==> config.mk <==
export PLATFORM = ihp-sg13g2
export DESIGN_NAME = uart_rx_fifo
export DESIGN_NICKNAME = d
export VERILOG_FILES = /design/src/rtl/uart_pkg.sv /design/src/rtl/uart_rx_fifo.sv
export SDC_FILE = /design/constraint.sdc
export NUM_CORES = 1
export LEC_CHECK = 0
export BUFFER_PORTS_ARGS = -buffer_cell sg13g2_buf_2
export CAP_MARGIN = 25
export CORE_MARGIN = 30
export CORE_UTILIZATION = 35
export DETAILED_ROUTE_END_ITERATION = 12
export HOLD_SLACK_MARGIN = 0.03
export PLACE_DENSITY_LB_ADDON = 0.08
export SLEW_MARGIN = 25
export SYNTH_ARGS = -nofsm -noshare
export SYNTH_HDL_FRONTEND = slang
export SYNTH_SLANG_ARGS = --single-unit
==> constraint.sdc <==
create_clock -name clk -period 1.8 [get_ports clk]
set_input_delay 0.45 -clock clk [delete_from_list [all_inputs] [get_ports clk]]
set_output_delay 0.45 -clock clk [all_outputs]
set_load 0.05 [all_outputs]
==> src/rtl/uart_pkg.sv <==
// Common UART definitions shared by the receiver, the transmitter and the receive FIFO.
package uart_pkg;

   localparam int UART_DATA_BITS = 8;

   typedef logic [UART_DATA_BITS-1:0] uart_byte_t;

endpackage : uart_pkg

==> src/rtl/uart_rx_fifo.sv <==
// Receive-side byte FIFO: circular buffer with wrap-bit pointers and a registered fill count.
// Build option UART_RX_FIFO_DROP_EN: never back-pressure; drop bytes when full and flag overflow.
module uart_rx_fifo
   import uart_pkg::*;
#(
   parameter int DATA_BITS = UART_DATA_BITS,
   parameter int DEPTH     = 16
) (
   input  logic                       clk,
   input  logic                       rst,
   input  logic [DATA_BITS-1:0]       in_data,
   input  logic                       in_valid,
   output logic                       in_ready,
   output logic [DATA_BITS-1:0]       out_data,
   output logic                       out_valid,
   input  logic                       out_ready,
   output logic [$clog2(DEPTH):0]     count,
   output logic                       overflow,
   input  logic                       overflow_clr
);

   localparam int AW = $clog2(DEPTH);
   localparam int PW = AW + 1;

   logic [DATA_BITS-1:0] mem_q [DEPTH];
   logic [PW-1:0]        wr_q, wr_d;
   logic [PW-1:0]        rd_q, rd_d;
   logic [PW-1:0]        cnt_q, cnt_d;
   logic                 empty, full, push, pop;

   assign empty = (wr_q == rd_q);
   assign full  = (wr_q[AW-1:0] == rd_q[AW-1:0]) && (wr_q[AW] != rd_q[AW]);
   assign pop   = !empty && out_ready;

`ifdef UART_RX_FIFO_DROP_EN
   logic drop;
   logic ovf_q, ovf_d;

   // A pop on the same edge frees the slot, so a full-FIFO push is still taken.
   assign in_ready = 1'b1;
   assign push     = in_valid && (!full || pop);
   assign drop     = in_valid && full && !pop;

   always_comb begin
      ovf_d = ovf_q;
      if (drop)
         ovf_d = 1'b1;
      else if (overflow_clr)
         ovf_d = 1'b0;
   end

   always_ff @(posedge clk) begin
      if (rst)
         ovf_q <= 1'b0;
      else
         ovf_q <= ovf_d;
   end

   assign overflow = ovf_q;
`else
   logic unused_clr;

   assign in_ready   = !full;
   assign push       = in_valid && !full;
   assign overflow   = 1'b0;
   assign unused_clr = overflow_clr;
`endif

   always_comb begin
      wr_d = wr_q;
      rd_d = rd_q;
      if (push)
         wr_d = wr_q + PW'(1);
      if (pop)
         rd_d = rd_q + PW'(1);
      cnt_d = wr_d - rd_d;
   end

   always_ff @(posedge clk) begin
      if (rst) begin
         wr_q  <= '0;
         rd_q  <= '0;
         cnt_q <= '0;
      end else begin
         wr_q  <= wr_d;
         rd_q  <= rd_d;
         cnt_q <= cnt_d;
      end
   end

   // Storage is deliberately left out of reset; only the pointers define validity.
   always_ff @(posedge clk) begin
      if (!rst && push)
         mem_q[wr_q[AW-1:0]] <= in_data;
   end

   assign out_data  = mem_q[rd_q[AW-1:0]];
   assign out_valid = !empty;
   assign count     = cnt_q;

endmodule : uart_rx_fifo

==> ihp-sg13g2_excerpts/config.mk <==
# Excerpt of ihp-sg13g2/config.mk
# A value set with ?= is a default, which the design's own settings replace.
export DONT_USE_CELLS += \
sg13g2_lgcp_1 \
sg13g2_sighold \
sg13g2_slgcp_1 \
sg13g2_dfrbp_2
export MIN_ROUTING_LAYER    ?= Metal2
export MAX_ROUTING_LAYER    ?= Metal5
==> ihp-sg13g2_excerpts/tech.lef <==
# Excerpt of ihp-sg13g2/lef/sg13g2_tech.lef
LAYER Metal2
  TYPE ROUTING ;
  DIRECTION VERTICAL ;
  PITCH 0.48 ;
  WIDTH 0.20 ;
END Metal2
LAYER Metal3
  TYPE ROUTING ;
  DIRECTION HORIZONTAL ;
  PITCH 0.42 ;
  WIDTH 0.20 ;
END Metal3
LAYER Metal4
  TYPE ROUTING ;
  DIRECTION VERTICAL ;
  PITCH 0.48 ;
  WIDTH 0.20 ;
END Metal4
LAYER Metal5
  TYPE ROUTING ;
  DIRECTION HORIZONTAL ;
  PITCH 0.42 ;
  WIDTH 0.20 ;
END Metal5
# Excerpt of ihp-sg13g2/lef/sg13g2_stdcell.lef
SITE CoreSite
  CLASS CORE ;
  SIZE 0.48 BY 3.78 ;
END CoreSite
==> ihp-sg13g2_excerpts/setRC.tcl <==
# Excerpt of ihp-sg13g2/setRC.tcl
# kohm/um and pF/um, for estimates until the routed wires are extracted.
set_layer_rc -layer Metal2 -resistance 2.53519E-03 -capacitance 1.69121E-04
set_layer_rc -layer Metal3 -resistance 1.54329E-03 -capacitance 1.82832E-04
set_layer_rc -layer Metal4 -resistance 6.31424E-04 -capacitance 1.66454E-04
set_layer_rc -layer Metal5 -resistance 6.84051E-04 -capacitance 8.57431E-05
set_wire_rc -signal -resistance 2.07259E-03 -capacitance 1.73072E-04
set_wire_rc -clock -resistance 2.48603E-03 -capacitance 1.44812E-04
==> ihp-sg13g2_excerpts/cells.lib <==
/* Excerpt of the cell library that the flow read, with its values unchanged. Cells: for some kinds
   of gate, the type with the most instances after synthesis (run 1). Some cells of the worst setup
   path after synthesis (run 1) are included. Some of that path's arcs have their delay table, in
   full. Everything else is left out. */
/* ihp-sg13g2/lib/sg13g2_stdcell_typ_1p20V_25C.lib */
library (sg13g2_stdcell_typ_1p20V_25C) {
  delay_model : table_lookup;
  capacitive_load_unit (1,pf);
  leakage_power_unit : "1pW";
  time_unit : "1ns";
  voltage_unit : "1V";
  nom_temperature : 25;
  nom_voltage : 1.2;
  operating_conditions (sg13g2_stdcell_typ_1p20V_25C) {
    process : 1;
    temperature : 25;
    voltage : 1.2;
  }
  lu_table_template (TIMING_DELAY_7x7ds1) {
    variable_1 : input_net_transition;
    variable_2 : total_output_net_capacitance;
  }
  cell (sg13g2_buf_1) {
    area : 7.2576;
    cell_leakage_power : 110.317;
    pin (X) {
      direction : "output";
      function : "A";
    }
    pin (A) {
      direction : "input";
      capacitance : 0.00226339;
    }
  }
  cell (sg13g2_buf_8) {
    area : 23.5872;
    pin (X) {
      direction : "output";
      function : "A";
      timing () {
        related_pin : "A";
        timing_sense : positive_unate;
        timing_type : combinational;
        cell_rise (TIMING_DELAY_7x7ds1) {
          index_1 ("0.0186, 0.0966, 0.174, 0.3294, 0.6408, 1.263, 2.5074");
          index_2 ("0.001, 0.1872, 0.312, 0.5184, 0.864, 1.44, 2.4");
          values ( \
            "0.0558704, 0.128711, 0.172578, 0.244419, 0.365035, 0.565099, 0.898737", \
            "0.0936785, 0.167695, 0.211413, 0.283443, 0.403843, 0.604508, 0.938082", \
            "0.118276, 0.194256, 0.23788, 0.309986, 0.430223, 0.630608, 0.964049", \
            "0.153844, 0.234287, 0.277558, 0.348997, 0.468887, 0.668695, 1.00243", \
            "0.202884, 0.292883, 0.335451, 0.406911, 0.526009, 0.725633, 1.05896", \
            "0.269509, 0.377137, 0.419155, 0.489546, 0.608051, 0.806617, 1.13888", \
            "0.359444, 0.487487, 0.536873, 0.606497, 0.725066, 0.923544, 1.25452" \
          );
        }
      }
    }
    pin (A) {
      direction : "input";
      capacitance : 0.00856578;
    }
  }
  cell (sg13g2_dfrbpq_1) {
    area : 48.9888;
    cell_leakage_power : 510.516;
    pin (Q) {
      direction : "output";
      function : "IQ";
    }
    pin (CLK) {
      direction : "input";
      capacitance : 0.00276968;
    }
    pin (D) {
      direction : "input";
      capacitance : 0.00141962;
    }
    pin (RESET_B) {
      direction : "input";
      capacitance : 0.00508666;
    }
    ff (IQ,IQN) {
      clear : "RESET_B'";
      clocked_on : "CLK";
      next_state : "D";
    }
  }
  cell (sg13g2_mux2_1) {
    area : 18.144;
    cell_leakage_power : 246.339;
    pin (X) {
      direction : "output";
      function : "(!S*A0)+(S*A1)";
    }
    pin (A0) {
      direction : "input";
      capacitance : 0.00278055;
    }
    pin (A1) {
      direction : "input";
      capacitance : 0.00288461;
    }
    pin (S) {
      direction : "input";
      capacitance : 0.00505031;
    }
  }
  cell (sg13g2_mux4_1) {
    area : 38.1024;
    pin (X) {
      direction : "output";
      function : "(A0*(!S0*!S1))+(A1*(S0*!S1))+(A2*(!S0*S1))+(A3*(S0*S1))";
      timing () {
        related_pin : "A3";
        timing_sense : positive_unate;
        timing_type : combinational;
        cell_fall (TIMING_DELAY_7x7ds1) {
          index_1 ("0.0186, 0.0966, 0.174, 0.3294, 0.6408, 1.263, 2.5074");
          index_2 ("0.001, 0.0234, 0.039, 0.0648, 0.108, 0.18, 0.3");
          values ( \
            "0.171646, 0.252591, 0.292632, 0.35304, 0.450289, 0.609899, 0.875172", \
            "0.202228, 0.283032, 0.323331, 0.383775, 0.480932, 0.640871, 0.905893", \
            "0.227146, 0.308496, 0.348614, 0.409296, 0.506531, 0.666243, 0.931639", \
            "0.267934, 0.351823, 0.392339, 0.453465, 0.551104, 0.710953, 0.976282", \
            "0.329568, 0.418673, 0.460433, 0.522594, 0.620875, 0.781179, 1.04643", \
            "0.412592, 0.512076, 0.556659, 0.621203, 0.719968, 0.880527, 1.14614", \
            "0.519973, 0.63789, 0.687234, 0.755539, 0.857572, 1.0203, 1.2863" \
          );
        }
      }
    }
    pin (A0) {
      direction : "input";
      capacitance : 0.0027824;
    }
    pin (A1) {
      direction : "input";
      capacitance : 0.00275974;
    }
    pin (A2) {
      direction : "input";
      capacitance : 0.00278105;
    }
    pin (A3) {
      direction : "input";
      capacitance : 0.00284281;
    }
    pin (S0) {
      direction : "input";
      capacitance : 0.00824878;
    }
    pin (S1) {
      direction : "input";
      capacitance : 0.00501805;
    }
  }
  cell (sg13g2_nor2_1) {
    area : 7.2576;
    cell_leakage_power : 82.9235;
    pin (Y) {
      direction : "output";
      function : "!(A+B)";
    }
    pin (A) {
      direction : "input";
      capacitance : 0.00304068;
    }
    pin (B) {
      direction : "input";
      capacitance : 0.00291906;
    }
  }
}
; ---- The excerpt's cells in the synthesized netlist (run 1)
[synth_cell_usage]
columns = cell, n, area_um2
row1 = dfrbpq_1, 143, 7005.4
row2 = mux2_1, 132, 2395.0
row3 = buf_1, 48, 348.4
row4 = mux4_1, 40, 1524.1
row5 = nor2_1, 28, 203.2
row6 = buf_8, 4, 94.3
row7 = types not in the excerpt (29), 113, 1235.5
row8 = total, 508, 12806.0

; ---- Worst setup path after synthesis (run 1), arc by arc
; No wires, ideal clock.
[synth_launch]
path_type = reg2out
launch_clock_arrival_ns = 0.0000
[synth_arcs]
columns = cell, arc, edges, in_slew_ns, fanout, load_cap_pF, arc_delay_ns
row1 = dfrbpq_1, CLK->Q, rise->rise, 0.0000, 1, 0.0087, 0.1698
row2 = buf_8, A->X, rise->rise, 0.0467, 5, 0.0148, 0.0749
row3 = buf_1, A->X, rise->rise, 0.0223, 10, 0.0487, 0.1875
row4 = buf_1, A->X, rise->rise, 0.2057, 10, 0.0983, 0.3859
row5 = mux4_1, S0->X, rise->fall, 0.4062, 1, 0.0028, 0.3170
row6 = mux4_1, A3->X, fall->fall, 0.0460, 1, 0.0500, 0.3292
[synth_path_end]
t_arrival_ns = 1.4643
required_ns = 1.3500
slack_ns = -0.1143

==> results of run 1 <==
[sequential cells by signal, summed over array words and instances (netlist names)]
name   cells
mem_q    128
wr_q       5
count      5
rd_q       5
[area by class of cell]
class,count,share of cell area
clock buffers,49,0.09161
multi-input cells,303,0.3215
tie cells,144,0.06365
clock inverters,15,0.004973
repair buffers,127,0.08929
inverters,6,0.001989
flip-flops and latches,143,0.4270
[placed cells by master (no fill, tap or decap), types with 5 or more instances in the layout]
master	n
a21oi_1	5
a221oi_1	5
and2_1	6
buf_1	66
buf_16	21
buf_2	28
buf_4	17
buf_8	44
dfrbpq_1	140
inv_1	21
mux2_1	132
mux4_1	40
nand2_1	14
nor2_1	28
nor2b_1	5
nor3_1	6
o21ai_1	6
tiehi	143
xnor2_1	16
xor2_1	5
[worst max-delay path, cell delays in order, from the launching register on]
cell	delay [ns]
dfrbpq_2	0.21
buf_16	0.10
buf_16	0.09
mux4_1	0.26
mux4_1	0.23
buf_4	0.12
[stage by stage]
stage / hold slack (ns) / utilization
2_1_floorplan: 0.2986 / -
5_1_grt: 0.2766 / 0.4547
4_1_cts: 0.2833 / 0.4502
6_report: 0.3033 / 0.4547
3_3_place_gp: 0.3078 / 0.3972
3_5_place_dp: 0.3095 / 0.3972
[final timing paths]
check	end	slack, ns	cells past startpoint
worst max-delay path	out_data[7]	-0.03	5
worst max register to register	count[4]	0.02	11
worst min-delay path	mem_q[15][7]	0.30	2
worst min register to register	mem_q[12][2]	0.32	1
[power by group through the flow]
stage | combinational, mW | sequential [mW] | clock [mW]
2_1_floorplan | 1.05 | 4.78 | 0
3_3_place_gp | 1.36 | 4.76 | 0
3_5_place_dp | 1.37 | 4.77 | 0
4_1_cts | 1.53 | 4.74 | 3.89
5_1_grt | 1.67 | 4.75 | 4.06
6_report | 1.57 | 4.74 | 3.84
[metal layers]
| metal | share of wire | track usage | vias up | routed length, um |
|---|---|---|---|---|
| Metal3 | 0.47 | 0.09387 | 72 | 11840 |
| Metal1 | - | - | 2394 | - |
| Metal5 | 0.00028 | 0 | - | 7 |
| Metal2 | 0.51 | 0.1289 | 2132 | 12950 |
| Metal4 | 0.018 | 0 | 4 | 454 |
[what timing repair did]
item	CTS	global route
endpoints found under the setup margin	17	28
resized for setup	41	20
cloned	0	0
setup buffers	3	10
pin swaps	2	13
[kinds of logic after synthesis]
group,synth area share
xor+xnor,0.02380
simple gates,0.06277
buf+inv,0.04180
flops,0.5470
other cells,0.001133
mux,0.3060
compound gates,0.01742
==> reports/metrics.cfg, run 1 <==
[final_layout]
fin_area_mm2=0.01642
drive_gt1_frac=0.1588
nFillCells=2062
num_antenna_cells=0
fin_cells=787
nets=787
syn_to_final_growth_pct=28.21
seq_area_mm2=0.007011
multi_input_area_mm2=0.005278

[pwr]
p_sw_mw=1.936
p_int_mw=8.208
ir_drop_mv=9.528
power_density_mw_per_mm2=617.9
pwr-share-seq=0.467
p_sw_frac=0.1908
total_power_mw=10.15
p_leak_nw=1347
power_frac_comb=0.155
clkPwrFrac=0.378

[detailed_routing]
vias_per_cell=5.848
drc=0
drt_wl_total_um=25250
wire_per_inst_um=32.08
drt_iter0_drc=170
first_pass_iters=4
drtAntennaViolNets=0
vias=4602

[yosys]
synth_area_per_cell_um2=25.21
synth_top_area_frac=0.5470
syn_area_mm2=0.01281
yosys_register_bits=143
yosysUniqueCellTypes=35
netlist_instances=508
synth_ff_type=dfrbpq_1
seq_area_frac_synth=0.5470
synth_top_area_cell=dfrbpq_1
yosys.cell_count.top_type=dfrbpq_1
yosys_warnings=1
synthTopCellsByArea=dfrbpq_1 55%, mux2_1 19%, mux4_1 12%
ys_top_cells_by_count=143 x dfrbpq_1, 132 x mux2_1, 48 x buf_1

[global_route]
grt_overflow=0
grt_usage=0.05484
grt_pass1_wl_um=37800
grt_max_degree=17
grt_pass1_vias=5064
antenna_found_initial=0

[critical_path]
crit_start=rd_q[0]
cp-end-kind=output port
r2r_start=wr_q[2]
worstPathArrival_ns=1.38
crit_path_start_kind=register
cp_data_required_time_ns=1.35
path_max_fanout=8
critPathKind=reg -> out

[sta]
tightestPinTransition_ns=0.2704
rsz0062_at_grt=yes
relSlewSlack=0.8921
hold_viol_final=0
tns_ns=-0.07181
drv_fanout=1
slew_violations=0
setup_violations=4
fin_ws_ns=-0.03416
fin_skew_ns=0.008657
clock.fmax_mhz=545.2
timing.final.crit_share=1.019
final.min_clock_period_ns=1.834

[placement]
io_buffer_count=26
place_hpwl_um=17640
placed_cell_area_mm2=0.01434
dp_slack_ns=-0.09300
gp_congestion=0.4775
dp.cells=710

[floorplan]
start_util=0.3547
dieHeight_um=251.3
dieArea_mm2=0.06314
dieWidth_um=251.3
tap_cells=0
coreArea_mm2=0.03611
rows=50
io_pins=29

[cts]
cts.htree.levels=5
clockRootBuffer=buf_8
clkSlewWorstSetupHoldPaths_ns=0.03
insertion_delay_ns=0.37
cts_hold_buffers=0
cts_num_sinks=143
cts_tree=built
clockBufferDepth=3
numCtsBuffers=49

[outcome]
violations=max-fanout violations, negative setup slack
status=complete, but fails checks

[hold_path]
worstHoldStart=in_data[7]
hold_path_class=in -> reg

[job]
drv_cap=0

Note: power is estimated with default switching activity, not from simulation.
==> run 2: changes to the inputs <==
--- a/config.mk
+++ b/config.mk
@@ -7,8 +7,11 @@
 export LEC_CHECK = 0
 export BUFFER_PORTS_ARGS = -buffer_cell sg13g2_buf_2
 export CAP_MARGIN = 25
+export CELL_PAD_IN_SITES_DETAIL_PLACEMENT = 2
+export CELL_PAD_IN_SITES_GLOBAL_PLACEMENT = 2
 export CORE_MARGIN = 30
 export CORE_UTILIZATION = 35
+export CTS_BUF_LIST = sg13g2_buf_8 sg13g2_buf_16
 export DETAILED_ROUTE_END_ITERATION = 12
 export HOLD_SLACK_MARGIN = 0.03
 export PLACE_DENSITY_LB_ADDON = 0.08
==> run 2 against run 1 <==
Against the previous run: the run still ends with max-fanout violations, negative setup slack unresolved; flip-flop and latch count unchanged; clock power about the same; combinational power increased by 4%; fmax decreased by 2.2%; die area unchanged; sequential share of layout area decreased by 0.24 points; wire length increased by 6.4%; critical path type unchanged; critical endpoint is now out_data[6]; largest cell class unchanged; largest power group unchanged; highest routed layer is now Metal4.
==> reports/metrics.cfg, run 2 (synthesis gave the netlist of run 1 again) <==
[global_route]
grt_usage=0.05775
grt_pass1_wl_um=40030
grt_max_degree=17
grt_pass1_vias=5206
grt_overflow=0
antenna_found_initial=0

[sta]
hold_viol_final=0
drv_fanout=1
fin_skew_ns=0.01076
tightestPinTransition_ns=0.3707
slew_violations=0
rsz0062_at_grt=yes
fin_ws_ns=-0.07470
relSlewSlack=0.8522
clock.fmax_mhz=533.4
final.min_clock_period_ns=1.875
setup_violations=10
timing.final.crit_share=1.042

[detailed_routing]
drtAntennaViolNets=0
drt_wl_total_um=26870
drt_iter0_drc=152
drc=0
vias_per_cell=5.728
vias=4531
wire_per_inst_um=33.97
first_pass_iters=4

[final_layout]
drive_gt1_frac=0.1606
syn_to_final_growth_pct=28.88
final_common_cell=tiehi
num_antenna_cells=0
layout.cells.most_common_list=143 x tiehi, 142 x dfrbpq_1, 132 x mux2_1
fin_area_mm2=0.01650
nets=791
largest_reg_flops=128

[critical_path]
r2r_start=rd_q[3]
path_max_fanout=8
crit_path_start_kind=register
cp-end-kind=output port
worstPathArrival_ns=1.42
critPathKind=reg -> out
cp_data_required_time_ns=1.35
crit_start=rd_q[0]

[cts]
clkSlewWorstSetupHoldPaths_ns=0.03
clockBufferDepth=3
insertion_delay_ns=0.38
cts_tree=built
cts_hold_buffers=0
cts_num_sinks=143
cts.htree.levels=5
numCtsBuffers=49
clockRootBuffer=buf_8

[hold_path]
hold_path_class=in -> reg
worstHoldStart=rst

[floorplan]
dieArea_mm2=0.06314
start_util=0.3547
io_pins=29
rows=50
coreArea_mm2=0.03611
tap_cells=0
dieWidth_um=251.3
dieHeight_um=251.3

[job]
drv_cap=0

[placement]
io_buffer_count=26
placed_cell_area_mm2=0.01445
dp_slack_ns=-0.07166
gp_congestion=0.4859
place_hpwl_um=19620

[outcome]
violations=max-fanout violations, negative setup slack
status=complete, but fails checks

[pwr]
power_density_mw_per_mm2=618.8
ir_drop_mv=7.758
p_leak_nw=1335

==> run 2: critical path, stage by stage (launching register included) <==
cell,delay (ns)
dfrbpq_2,0.19
buf_8,0.08
buf_16,0.08
buf_16,0.08
buf_16,0.07
mux4_1,0.22
mux4_1,0.22
buf_8,0.11
==> run 2: final timing paths <==
path / slack [ns] / endpoint / depth (start not counted)
worst max-delay path: -0.07 / out_data[6] / 7
worst min-delay path: 0.28 / wr_q[3] / 2
worst max register to register: -0.03 / count[3] / 10
worst min register to register: 0.32 / mem_q[8][1] / 1
==> run 2: report_power, final <==
part | internal (mW) | switching (mW) | total, mW
clock | 2.66 | 1.18 | 3.84
combinational | 0.950 | 0.687 | 1.64
sequential | 4.65 | 0.0819 | 4.73
total | 8.26 | 1.95 | 10.2
==> run 2: routing by layer <==
layer   up-vias  wire length, um  part of all wire  GRT usage
Metal1     2401                -                 -          -
Metal2     2120            15020              0.56     0.1434
Metal3       10            11810              0.44    0.09284
Metal4        0               41            0.0015          0
Metal5        -                0                 0          0
==> run 2: final cells by class <==
type                    instances  area [um2]
clock inverters                15       81.65
fillers                      2133       19600
repair buffers                131        1551
inverters                       6       32.66
tie cells                     144        1045
clock buffers                  49        1504
flip-flops and latches        143        7007
multi-input cells             303        5282
==> run 2: metrics by stage <==
step                      instances  utilization  setup TNS (ns)  total power [mW]  hold WS [ns]
after floorplan                 650            -               0             5.834        0.2986
after global placement          713       0.4002         -0.6007             6.166        0.3080
after detailed placement        713       0.4002         -0.3914             6.191        0.3096
after CTS                       783       0.4517         -0.7038             10.19        0.2463
after global routing            791       0.4571          -1.347             10.53        0.2540
final                           791       0.4571         -0.3277             10.21        0.2786
==> run 2: repair_timing <==
action	in CTS	in global routing
pin swaps	4	4
endpoints found under the setup margin	32	68
setup buffers	6	8
gates resized for setup	32	16
==> run 3: changes to the inputs <==
--- a/config.mk
+++ b/config.mk
@@ -14,7 +14,8 @@
 export CTS_BUF_LIST = sg13g2_buf_8 sg13g2_buf_16
 export DETAILED_ROUTE_END_ITERATION = 12
 export HOLD_SLACK_MARGIN = 0.03
-export PLACE_DENSITY_LB_ADDON = 0.08
+export PLACE_DENSITY = 0.62
+export SKIP_CTS_REPAIR_TIMING = 1
 export SLEW_MARGIN = 25
 export SYNTH_ARGS = -nofsm -noshare
 export SYNTH_HDL_FRONTEND = slang
==> constraint.sdc (replaced) <==
create_clock -name clk -period 1.8 [get_ports clk]
set_input_delay 0.45 -clock clk [delete_from_list [all_inputs] [get_ports clk]]
set_output_delay 0.45 -clock clk [all_outputs]
set_load 0.02 [all_outputs]
==> run 3 against run 2 <==
Against the previous run: the flow still finishes with violations (max-fanout violations, negative setup slack); power decreased by 2.3%; flip-flop and latch count unchanged; sequential share of layout area increased by 0.35 points; critical path depth decreased by 1; worst setup slack improved by 0.027 ns; die area unchanged; global-route usage about the same; clock skew decreased by 0.0045 ns; utilization decreased by 0.37 points; design area decreased by 0.80%; clock power about the same; first-iteration DRC count increased by 12%; critical endpoint is now out_data[7]; largest cell class unchanged.
==> reports/metrics.cfg, run 3 (synthesis gave the netlist of run 1 again) <==
[pwr]
ir_drop_mv=31.96
p_leak_nw=1330
total_power_mw=9.973
power_density_mw_per_mm2=609.2

[floorplan]
rows=50
coreArea_mm2=0.03611
dieWidth_um=251.3
dieHeight_um=251.3
io_pins=29
tap_cells=0
dieArea_mm2=0.06314
start_util=0.3547

[cts]
cts_tree=built
cts.htree.levels=5
cts_num_sinks=143
clkSlewWorstSetupHoldPaths_ns=0.03
numCtsBuffers=49
insertion_delay_ns=0.37
clockBufferDepth=3
clockRootBuffer=buf_8

[sta]
timing.hold.ws_ns=0.3042
tns_ns=-0.1795
drv_fanout=1
tightestPinTransition_ns=0.3264
setup_violations=7
rsz0062_at_grt=yes
fin_skew_ns=0.006232
timing.final.crit_share=1.026
relSlewSlack=0.8698
final.min_clock_period_ns=1.847
hold_viol_final=0
fin_ws_ns=-0.04735
clock.fmax_mhz=541.3
slew_violations=0

[final_layout]
drive_gt1_frac=0.1662
num_antenna_cells=0
layout.cells.most_common_list=143 x tiehi, 141 x dfrbpq_1, 132 x mux2_1
syn_to_final_growth_pct=27.84
nets=794
final_common_cell=tiehi
largest_reg_flops=128
nFillCells=2186

[detailed_routing]
drt_iter0_drc=170
vias_per_cell=5.756
vias=4570
drc=0
drtAntennaViolNets=0
first_pass_iters=4
wire_per_inst_um=33.16
drt_wl_total_um=26330

[critical_path]
worstPathArrival_ns=1.40
cp-end-kind=output port
crit_start=rd_q[0]
path_max_fanout=8
crit_path_max_incr_delay_ns=0.25
cpMaxStageDelayCell=mux4_1
worstPathCellList=buf_8, buf_16, buf_8, mux4_1, mux4_1, buf_4
critPathKind=reg -> out
crit_path_start_kind=register
cp_data_required_time_ns=1.35
r2r_start=rd_q[0]

[global_route]
antenna_found_initial=0
grt_pass1_wl_um=39920
grt_pass1_vias=5337
grt_overflow=0
grt_usage=0.05728
grt_max_degree=17

[outcome]
status=complete, but fails checks
violations=max-fanout violations, negative setup slack

[placement]
io_buffer_count=26
place_hpwl_um=19400
gp_congestion=0.4987
dp_slack_ns=-0.07181

[job]
drv_cap=0

[hold_path]
hold_path_class=in -> reg
worstHoldStart=in_data[1]

-- run 3: worst paths after layout --
check,slack [ns],depth (start not counted),end
max,-0.05,6,out_data[7]
min,0.30,2,mem_q[1][1]
max reg2reg,0.02,12,count[3]
min reg2reg,0.31,1,mem_q[11][4]
-- run 3: worst max-delay path, delay by kind of cell (launching register included) --
kind	cells	cell delay, ns
muxes	2	0.48
DFF	1	0.19
buffers and inverters	4	0.36
-- run 3: per-layer routing --
metal   GRT usage  routed length (um)  vias to the layer above  share of wire
Metal5          0                   0                        -              0
Metal4          0                 107                        0         0.0041
Metal3    0.09169               11370                       19           0.43
Metal2     0.1427               14850                     2152           0.56
Metal1          -                   -                     2399              -
-- run 3: cell type report --
class,instances,area (um2),area share
Sequential cell,143,7009,0.4281
Multi-Input combinational cell,303,5285,0.3228
Clock buffer,49,1504,0.09188
Timing Repair Buffer,134,1413,0.08634
Tie cell,144,1045,0.06384
Clock inverter,15,81.65,0.004987
Inverter,6,32.66,0.001995
-- run 3: power breakdown --
group,internal (mW),switching (mW),total [mW]
registers,4.65,0.0789,4.73
logic,0.850,0.551,1.40
clock network,2.66,1.18,3.84
-- run 3: metrics by stage --
| stage | utilization | std cells | area [um2] |
|---|---|---|---|
| 2_1_floorplan | - | 650 | 13840 |
| 3_3_place_gp | 0.4003 | 717 | 14450 |
| 3_5_place_dp | 0.4003 | 717 | 14450 |
| 4_1_cts | 0.4442 | 781 | 16040 |
| 5_1_grt | 0.4534 | 794 | 16370 |
| 6_report | 0.4534 | 794 | 16370 |
